`config.mk`:
```
export PLATFORM = ihp-sg13g2
export DESIGN_NAME = bsram_arbiter
export DESIGN_NICKNAME = d
export VERILOG_FILES = /design/src/rtl/bsram_pkg.sv /design/src/rtl/bsram_rd_arbiter.sv /design/src/rtl/bsram_arbiter.sv
export SDC_FILE = /design/constraint.sdc
export NUM_CORES = 1
export LEC_CHECK = 0
export BUFFER_PORTS_ARGS = -buffer_cell sg13g2_buf_1
export CAP_MARGIN = 20
export CORE_MARGIN = 18
export CORE_UTILIZATION = 45
export DETAILED_ROUTE_END_ITERATION = 8
export MAX_ROUTING_LAYER = Metal4
export PLACE_DENSITY = 0.8
export REMOVE_ABC_BUFFERS = 1
export SYNTH_ARGS = -nofsm -noshare
export SYNTH_HDL_FRONTEND = slang
export SYNTH_SLANG_ARGS = --single-unit
```
`constraint.sdc`:
```
create_clock -name clk -period 1.17 [get_ports clk]
set_clock_uncertainty 0.05 [all_clocks]
set_input_delay 0.117 -clock clk [delete_from_list [all_inputs] [get_ports clk]]
set_output_delay 0.117 -clock clk [all_outputs]
set_load 0.01 [all_outputs]
```
`src/rtl/bsram_pkg.sv`:
```
// Shared types and widths for the character/data BSRAM arbiter.
package bsram_pkg;

  localparam int ADDR_W = 13;
  localparam int DATA_W = 8;

  typedef enum logic [1:0] {
    RST_HOLD,
    CLEAR,
    RUN
  } arb_state_t;

  typedef struct packed {
    logic valid;
    logic is_cpu;
  } rd_tag_t;

endpackage

```
`src/rtl/bsram_rd_arbiter.sv`:
```
// Two-requester read-port arbiter: LCD has priority, the CPU is guaranteed a
// slot after CPU_SLOT consecutive LCD wins while it waits.
module bsram_rd_arbiter #(
  parameter int CPU_SLOT = 4
) (
  input  logic clk,
  input  logic rst,
  input  logic en,
  input  logic lcd_req,
  input  logic cpu_req,
  output logic lcd_gnt,
  output logic cpu_gnt
);

  localparam int SW = $clog2(CPU_SLOT + 1);

  logic [SW-1:0] streak_q;
  logic          cpu_due;

  assign cpu_due = (streak_q == SW'(CPU_SLOT));
  assign lcd_gnt = en && lcd_req && !(cpu_req && cpu_due);
  assign cpu_gnt = en && cpu_req && !lcd_gnt;

  // NOTE: clocked state uses non-blocking assignments so every flop samples
  // pre-edge values regardless of process evaluation order.
  always_ff @(posedge clk or posedge rst) begin
    if (rst) begin
      streak_q <= '0;
    end else if (!en || !cpu_req || cpu_gnt) begin
      streak_q <= '0;
    end else if (lcd_gnt && !cpu_due) begin
      streak_q <= streak_q + 1'b1;
    end
  end

endmodule

```
`src/rtl/bsram_arbiter.sv`:
```
// Owns the SDPB character BSRAM: clears it after reset, forwards CPU writes to
// port A and shares read port B between the LCD fetcher and the CPU.
module bsram_arbiter
  import bsram_pkg::*;
#(
  parameter int                   ADDR_W       = bsram_pkg::ADDR_W,
  parameter int                   DATA_W       = bsram_pkg::DATA_W,
  parameter int                   READ_LATENCY = 1,
  parameter int                   CPU_SLOT     = 4,
  parameter logic [DATA_W-1:0]    INIT_FILL    = 8'h00,
  parameter int                   INIT_DEPTH   = 8192
) (
  input  logic              clk,
  input  logic              rst,
  input  logic              lcd_req,
  input  logic [ADDR_W-1:0] lcd_addr,
  output logic              lcd_gnt,
  output logic              lcd_rvalid,
  output logic [DATA_W-1:0] lcd_rdata,
  input  logic              cpu_rreq,
  input  logic [ADDR_W-1:0] cpu_raddr,
  output logic              cpu_rgnt,
  output logic              cpu_rvalid,
  output logic [DATA_W-1:0] cpu_rdata,
  input  logic              cpu_we,
  input  logic [ADDR_W-1:0] cpu_waddr,
  input  logic [DATA_W-1:0] cpu_wdata,
  output logic              cpu_wready,
  output logic              init_done,
  output logic              mem_cea,
  output logic [ADDR_W-1:0] mem_ada,
  output logic [DATA_W-1:0] mem_din,
  output logic              mem_reseta,
  output logic              mem_ceb,
  output logic [ADDR_W-1:0] mem_adb,
  output logic              mem_oce,
  output logic              mem_resetb,
  input  logic [DATA_W-1:0] mem_dout
);

  if (READ_LATENCY != 1 && READ_LATENCY != 2) begin : g_bad_latency
    $error("bsram_arbiter: READ_LATENCY must be 1 or 2");
  end

  arb_state_t        state_q, state_d;
  logic              hold_q;
  logic [ADDR_W-1:0] clr_cnt_q;
  logic [ADDR_W-1:0] adb_q;
  logic              init_done_q;
  logic              run;
  logic              lcd_gnt_w, cpu_gnt_w;
  rd_tag_t           tag_q [READ_LATENCY];

  assign run = (state_q == RUN);

  bsram_rd_arbiter #(
    .CPU_SLOT (CPU_SLOT)
  ) u_rd_arb (
    .clk     (clk),
    .rst     (rst),
    .en      (run),
    .lcd_req (lcd_req),
    .cpu_req (cpu_rreq),
    .lcd_gnt (lcd_gnt_w),
    .cpu_gnt (cpu_gnt_w)
  );

  always_ff @(posedge clk or posedge rst) begin
    if (rst) begin
      state_q     <= RST_HOLD;
      hold_q      <= 1'b0;
      clr_cnt_q   <= '0;
      init_done_q <= 1'b0;
    end else begin
      state_q     <= state_d;
      hold_q      <= (state_q == RST_HOLD) && !hold_q;
      clr_cnt_q   <= (state_q == CLEAR) ? clr_cnt_q + 1'b1 : '0;
      init_done_q <= (state_d == RUN);
    end
  end

  // NOTE: every output of this block gets a default first, so no path through
  // the case statement can leave a signal unassigned and infer a latch.
  always_comb begin
    state_d = state_q;
    mem_cea = 1'b0;
    mem_ada = '0;
    mem_din = '0;
    unique case (state_q)
      RST_HOLD: begin
        if (hold_q) state_d = CLEAR;
      end
      CLEAR: begin
        mem_cea = 1'b1;
        mem_ada = clr_cnt_q;
        mem_din = INIT_FILL;
        if (clr_cnt_q == ADDR_W'(INIT_DEPTH - 1)) state_d = RUN;
      end
      RUN: begin
        mem_cea = cpu_we;
        mem_ada = cpu_waddr;
        mem_din = cpu_wdata;
      end
      default: state_d = RST_HOLD;
    endcase
  end

  assign mem_reseta = (state_q == RST_HOLD);
  assign mem_resetb = (state_q == RST_HOLD);
  assign mem_oce    = run;
  assign cpu_wready = run;
  assign init_done  = init_done_q;

  assign lcd_gnt  = lcd_gnt_w;
  assign cpu_rgnt = cpu_gnt_w;
  assign mem_ceb  = lcd_gnt_w || cpu_gnt_w;
  assign mem_adb  = lcd_gnt_w ? lcd_addr : (cpu_gnt_w ? cpu_raddr : adb_q);

  // NOTE: the tag pipeline is reset so in-flight reads vanish with rst; the
  // BSRAM array has no reset and is scrubbed by the CLEAR sweep instead.
  always_ff @(posedge clk or posedge rst) begin
    if (rst) begin
      adb_q <= '0;
      for (int i = 0; i < READ_LATENCY; i++) tag_q[i] <= '0;
    end else begin
      adb_q    <= mem_adb;
      tag_q[0] <= '{valid: mem_ceb, is_cpu: cpu_gnt_w};
      for (int i = 1; i < READ_LATENCY; i++) tag_q[i] <= tag_q[i-1];
    end
  end

  assign lcd_rvalid = tag_q[READ_LATENCY-1].valid && !tag_q[READ_LATENCY-1].is_cpu;
  assign cpu_rvalid = tag_q[READ_LATENCY-1].valid &&  tag_q[READ_LATENCY-1].is_cpu;
  assign lcd_rdata  = mem_dout;
  assign cpu_rdata  = mem_dout;

endmodule

```
==> flow_metrics.env, run 1 <==
export IMPL_cts_tree="done"
export IMPL_start_kind="flop"
export IMPL_wl_per_cell_um=25.8
export IMPL_hold_class="input port to flop"
export IMPL_ctsHoldBuffers=0
export IMPL_grt_pass1_wl_um=12100
export IMPL_n_antenna_cell=0
export IMPL_peakVddDrop_mv=3.55
export IMPL_gp_routability_congestion=0.632
export IMPL_p_seq_share_pct=70.6
export IMPL_run_status="finished, violations left"
export IMPL_maxCapViolations=0
export IMPL_wl_metal3_um=2790
export IMPL_routed_wl_metal4_um=178
export IMPL_path_max_fanout=6
export IMPL_grt_pass1_vias=1732
export IMPL_power_density_nw_per_um2=468
export IMPL_cp_data_required_time_ns=1.00
export IMPL_post_dp_hpwl_um=6540
export IMPL_worstPathArrival_ns=1.19
export IMPL_busiest_layer="Metal2"
export IMPL_nWellTaps=0
export IMPL_postRouteAntennaNets=0
export IMPL_critical_path_class="flop to output port"
export IMPL_drive_gt1_share_pct=23.0
export IMPL_gr_usage_all_layers_pct=9.98
export IMPL_clockRootBuffer="buf_4"
export IMPL_vias=1757
export IMPL_hold_viol=0
export IMPL_hold_path_cell_count=2
export IMPL_avgSynthCellArea_um2=17.4
export IMPL_coreArea_um2=7260
export IMPL_synth_top_area_share_pct=48.1
export IMPL_chipHeight_um=124
export IMPL_clk_pin_slew_ns=0.04
export IMPL_dieArea_um2=15300
export IMPL_drtIter0Drc=86
export IMPL_clock_sinks=34
export IMPL_antenna_found_initial=0
export IMPL_clock_latency_ns=0.23
export IMPL_worstSetupEndpointType="output port"
export IMPL_p_int_mw=1.87
export IMPL_clkPwrFrac_pct=26.6
export IMPL_regArea_um2=1670
export IMPL_io_pins=121
export IMPL_fp_row_count=22
export IMPL_reg2reg_depth=9
export IMPL_use_metal3_pct=9.03
export IMPL_area_growth_pct=35.1
export IMPL_min_period_over_period_pct=116
export IMPL_die_w_um=124
export IMPL_slew_viol_final=0
export IMPL_rsz0062_at_grt="true"
export IMPL_io_buffers=96
export IMPL_p_sw_share_pct=14.5
export IMPL_multiInputGateArea_um2=1470
export IMPL_clockBufferDepth=2
export IMPL_drv_fanout=0
export IMPL_numCtsBuffers=9
export IMPL_floorplan_initialDensity_pct=47.6
export IMPL_grt_max_degree=9
export IMPL_first_pass_iters=4
export IMPL_fin_nets=386
export IMPL_worst_slack_ns=-0.187
export IMPL_power_static_leakage_nw=192
export IMPL_synth_seq_cells=34
export IMPL_p_sw_uw=317
export IMPL_grt_overflow=0
export IMPL_totalWireLength_um=8510
export IMPL_n_fill_cell=372
export IMPL_dpl_cell_area_um2=4140
export IMPL_via_per_inst=5.32
export IMPL_seq_area_frac_synth_pct=48.1
export IMPL_syn_area_um2=3460
export IMPL_violations="negative setup slack"
export IMPL_combPwrFrac_pct=2.8
export IMPL_yosysTopAreaCell="dfrbpq_1"
export IMPL_grtUsagemetal2_pct=21.2
export IMPL_post_route_util_pct=64.4
export IMPL_fmax_ghz=0.737
export IMPL_synth_cell_types=27
export IMPL_worst_pin_slew_ns=0.224
export IMPL_final_area_um2=4680
export IMPL_yosys_warnings=1
export IMPL_finalSetupViolations=40
export IMPL_maxSlewHeadroom_pct=91.1
export IMPL_htree_num_levels=3
export IMPL_drt_metal2_wl_um=5550
export IMPL_drc_errors=0
export IMPL_synth_area_leaders="dfrbpq_1, mux2_1, buf_1"
export IMPL_min_period_ns=1.36
export IMPL_syn_inst=199
export IMPL_metal4_usage_pct=0
==> cell families (layout without fill, tap and decap cells) <==
family / after synthesis / after routing / synth area share, %
simple gates: 58 / 58 / 15.5
mux: 31 / 31 / 16.3
xor+xnor: 5 / 5 / 2.10
flops: 34 / 34 / 48.1
buf+inv: 45 / 176 / 10.1
compound gates: 26 / 26 / 7.91
==> cell usage after synthesis, drive strengths merged <==
| cell type | n |
|---|---|
| dfrbpq | 34 |
| mux2 | 31 |
| buf | 28 |
| inv | 17 |
| nor2 | 14 |
| and2 | 13 |
| a22oi | 12 |
| a21oi | 6 |
| nand3 | 5 |
| nor2b | 5 |
| nor3 | 5 |
| o21ai | 5 |
| nand2 | 4 |
| or3 | 4 |
| a21o | 3 |
| xnor2 | 3 |
| nand2b | 2 |
| nand3b | 2 |
| nand4 | 2 |
| nor4 | 2 |
| xor2 | 2 |
==> critical path, stage by stage (launching register included) <==
cell      delay [ns]
dfrbpq_2        0.20
nand3b_1        0.15
a21oi_2         0.19
buf_2           0.14
mux2_1          0.18
buf_2           0.10
==> power groups by stage <==
stage,Clock (mW),Combinational (mW),Sequential [mW]
2_1_floorplan,0,0.0118,1.56
3_3_place_gp,0,0.0583,1.56
3_5_place_dp,0,0.0611,1.56
4_1_cts,0.594,0.0615,1.54
5_1_grt,0.642,0.0680,1.54
6_report,0.582,0.0613,1.54
==> what timing repair did <==
item                                    in CTS  in global routing
gates cloned                                 0                  0
endpoints found under the setup margin      40                 43
setup buffers                                6                 16
pin swaps                                    2                  6
resized for setup                           21                 43
==> metal layers <==
layer   share of wire [%]  up-vias
Metal4                2.1        0
Metal2                 65      777
Metal5                  0        -
Metal3                 33       41
Metal1                  -      939
==> stage by stage <==
step	hold WS (ns)	instances	total power [mW]	worst slack (ns)	setup TNS, ns
4_1_cts	0.0339	314	2.20	-0.114	-3.04
3_3_place_gp	0.184	293	1.62	0.0888	0
2_1_floorplan	0.176	171	1.57	-0.236	-8.54
5_1_grt	0.0292	330	2.25	-0.252	-6.76
6_report	0.0413	330	2.19	-0.187	-3.86
3_5_place_dp	0.184	293	1.62	-0.000990	-0.000990
==> layout by cell type, fill, tap and decap left out, types with 3 or more instances in the layout <==
cell,netlist,final
a21o_1,3,3
a21oi_1,5,5
a22oi_1,12,12
and2_1,13,12
buf_1,23,88
buf_2,0,46
buf_4,3,10
buf_8,2,9
dfrbpq_1,34,32
inv_1,17,23
mux2_1,31,31
nand2_1,4,4
nand3_1,5,5
nor2_1,14,13
nor2b_2,1,3
nor3_1,4,4
o21ai_1,5,5
or3_1,3,3
xnor2_1,3,3
==> registers in the layout, indices dropped and copies added, names as in the netlist <==
name,flops
u_rd_arb.streak_q,3
state_q,1
clr_cnt_q,13
hold_q,1
tag_q,2
adb_q,13
init_done,1
==> path summary, 6_finish.rpt <==
check / slack (ns) / end / start
worst min register to register: 0.23 / hold_q / hold_q
worst max register to register: -0.07 / clr_cnt_q[9] / state_q[0]
worst min-delay path: 0.04 / adb_q[3] / lcd_addr[3]
worst max-delay path: -0.19 / mem_adb[7] / state_q[0]
min in group asynchronous: 0.25 / clr_cnt_q[12] / rst
max in group asynchronous: 0.66 / u_rd_arb.streak_q[2] / rst
==> cell type report <==
| class | instances | share of cell area, % |
|---|---|---|
| Clock buffer | 9 | 2.79 |
| Clock inverter | 6 | 0.698 |
| Inverter | 17 | 1.98 |
| Multi-Input combinational cell | 120 | 31.4 |
| Sequential cell | 34 | 35.7 |
| Timing Repair Buffer | 144 | 27.4 |
Note: power is estimated with default switching activity, not from simulation.
==> inputs of run 2 (changes only) <==
--- a/config.mk
+++ b/config.mk
@@ -5,6 +5,7 @@
 export SDC_FILE = /design/constraint.sdc
 export NUM_CORES = 1
 export LEC_CHECK = 0
+export ABC_CLOCK_PERIOD_IN_PS = 1170
 export BUFFER_PORTS_ARGS = -buffer_cell sg13g2_buf_1
 export CAP_MARGIN = 20
 export CORE_MARGIN = 18
@@ -12,7 +13,6 @@
 export DETAILED_ROUTE_END_ITERATION = 8
 export MAX_ROUTING_LAYER = Metal4
 export PLACE_DENSITY = 0.8
-export REMOVE_ABC_BUFFERS = 1
 export SYNTH_ARGS = -nofsm -noshare
 export SYNTH_HDL_FRONTEND = slang
 export SYNTH_SLANG_ARGS = --single-unit
==> run 2 against run 1 <==
  * The run still ends with negative setup slack unresolved
  * Worst setup slack improved by 0.051 ns
  * Non-clock buffer count up 6
  * Sequential share of layout area down 0.85 points
  * Critical path depth stayed put
  * Design area is 2.6% higher
  * Die area unchanged
  * Critical path type unchanged
  * Via count grew 3.0%
  * Combinational power shrank 1%
==> flow_metrics.env, run 2 (synthesis results as in run 1) <==
export IMPL_run_status="finished, violations left"
export IMPL_violations="negative setup slack"
export IMPL_cp_slowest_stage_delay_ns=0.20
export IMPL_rsz0062_at_grt="true"
export IMPL_antenna_found_initial=0
export IMPL_start_kind="flop"
export IMPL_gr_usage_all_layers_pct=10.5
export IMPL_post_dp_hpwl_um=6590
export IMPL_crit_chain="nand3b_1, a21oi_2, buf_8, mux2_1, buf_2"
export IMPL_r2r_slack_ns=0.02
export IMPL_drv_fanout=0
export IMPL_hold_viol=0
export IMPL_clockBufferDepth=2
export IMPL_regArea_um2=1670
export IMPL_first_pass_iters=4
export IMPL_min_period_ns=1.31
export IMPL_vias=1809
export IMPL_via_per_inst=5.38
export IMPL_r2r_end="clr_cnt_q[12]"
export IMPL_crit_family="buffers and inverters"
export IMPL_finalSetupViolations=29
export IMPL_io_buffers=96
export IMPL_clock_latency_ns=0.22
export IMPL_routed_wl_metal4_um=202
export IMPL_hold_end="adb_q[0]"
export IMPL_multiInputGateArea_um2=1470
export IMPL_path_max_fanout=8
export IMPL_gp_routability_congestion=0.724
export IMPL_slew_viol_final=0
export IMPL_path_buf_inv=2
export IMPL_chipHeight_um=124
export IMPL_cts_tree="done"
export IMPL_coreArea_um2=7260
export IMPL_maxCapViolations=0
export IMPL_numCtsBuffers=9
export IMPL_ctsHoldBuffers=0
export IMPL_peakVddDrop_mv=6.29
export IMPL_crit_slowest_cell="dfrbpq_2"
export IMPL_fin_nets=392
export IMPL_dpl_cell_area_um2=4150
export IMPL_worst_slack_ns=-0.137
export IMPL_n_antenna_cell=0
export IMPL_hp_start="lcd_addr[0]"
export IMPL_worst_pin_slew_ns=0.238
export IMPL_min_period_over_period_pct=112
export IMPL_timing_rr_start="state_q[0]"
export IMPL_grt_max_degree=9
export IMPL_dieArea_um2=15300
export IMPL_grt_pass1_vias=1817
export IMPL_floorplan_initialDensity_pct=47.6
export IMPL_wl_per_cell_um=26.5
export IMPL_maxSlewHeadroom_pct=90.5
export IMPL_clock_sinks=34
export IMPL_drive_gt1_share_pct=23.5
export IMPL_layout_common_cells="buf_1, buf_2, mux2_1, dfrbpq_1, inv_1"
export IMPL_critical_path_class="flop to output port"
export IMPL_area_growth_pct=38.6
export IMPL_hold_path_cell_count=2
export IMPL_p_total_mw=2.18
export IMPL_clockRootBuffer="buf_4"
export IMPL_clk_pin_slew_ns=0.04
export IMPL_reg2reg_depth=7
export IMPL_grt_pass1_wl_um=12800
export IMPL_fp_row_count=22
export IMPL_top_regs="adb_q x13, clr_cnt_q x13, u_rd_arb.streak_q x3"
export IMPL_power_density_nw_per_um2=454
export IMPL_drc_errors=0
export IMPL_worstSetupEndpointType="output port"
export IMPL_drtIter0Drc=139
export IMPL_fmax_ghz=0.765
export IMPL_n_fill_cell=348
export IMPL_io_pins=121
export IMPL_hold_class="input port to flop"
export IMPL_wl_metal3_um=3560
export IMPL_grt_overflow=0
export IMPL_cp_data_required_time_ns=1.00
export IMPL_final_area_um2=4800
export IMPL_synth_nets=259
export IMPL_power_static_leakage_nw=191
export IMPL_die_w_um=124
export IMPL_dp_cells=296
export IMPL_totalWireLength_um=8910
export IMPL_instances_no_fill=336
export IMPL_final_common_cell="buf_1"
export IMPL_fin_hold_ws_ns=0.0466
export IMPL_worstPathArrival_ns=1.14
export IMPL_nWellTaps=0
export IMPL_drt_metal2_wl_um=5150
export IMPL_postRouteAntennaNets=0
export IMPL_htree_num_levels=3
run 2: changes by cell type in the layout (fill, tap and decap cells not counted), sizes merged:
| cell | previous run | this run |
|---|---|---|
| buf | 153 | 159 |
run 2: final cells by class:
| type | instances | area share, % |
|---|---|---|
| Clock buffer | 9 | 2.72 |
| Multi-Input combinational cell | 120 | 30.6 |
| Timing Repair Buffer | 150 | 29.2 |
| Clock inverter | 6 | 0.681 |
| Sequential cell | 34 | 34.8 |
| Inverter | 17 | 1.93 |
run 2: power breakdown:
group / internal (mW) / switching (mW) / total, mW
clock: 0.297 / 0.277 / 0.574
combinational: 0.0290 / 0.0316 / 0.0607
sequential: 1.54 / 0 / 1.54
total: 1.87 / 0.309 / 2.18
run 2: what timing repair did:
action / 4_1_cts / 5_1_grt
hold endpoints to repair: 0 / 0
endpoints found under the setup margin: 38 / 39
pin swaps: 1 / 10
setup buffers: 15 / 10
resized for setup: 31 / 42
run 2: worst max path at each step:
stage               cells past startpoint     endpoint        from  slack, ns
finish                                  5  mem_adb[10]  state_q[0]      -0.14
detailed placement                      6   mem_din[0]   init_done       0.01
floorplan                               4    adb_q[10]   init_done       0.11
global route                            7   mem_ada[4]  state_q[0]      -0.21
CTS                                     6   mem_adb[9]  state_q[0]      -0.09
global placement                        6   mem_din[5]   init_done      0.009
run 2: layer usage:
| layer | vias up | GRT usage (%) | share of wire [%] |
|---|---|---|---|
| Metal2 | 811 | 21.0 | 58 |
| Metal1 | 953 | - | - |
| Metal3 | 45 | 10.6 | 40 |
| Metal5 | - | - | 0 |
| Metal4 | 0 | 0.0608 | 2.3 |
run 2: worst register-to-register path, stage delays in order, from the launching register on:
cell and delay, ns:
dfrbpq_2 0.20, buf_1 0.11, buf_8 0.09, nor2b_2 0.18, and2_2 0.15, buf_1 0.07, buf_1 0.08, mux2_1 0.11
run 2: per-stage QoR:
stage                     utilization (%)  setup TNS (ns)  worst slack [ns]
final                                66.0           -3.10            -0.137
after global placement               57.1               0           0.00942
after floorplan                         -               0             0.111
after global routing                 66.0           -5.50            -0.206
after CTS                            62.7           -1.16           -0.0911
after detailed placement             57.1               0            0.0108
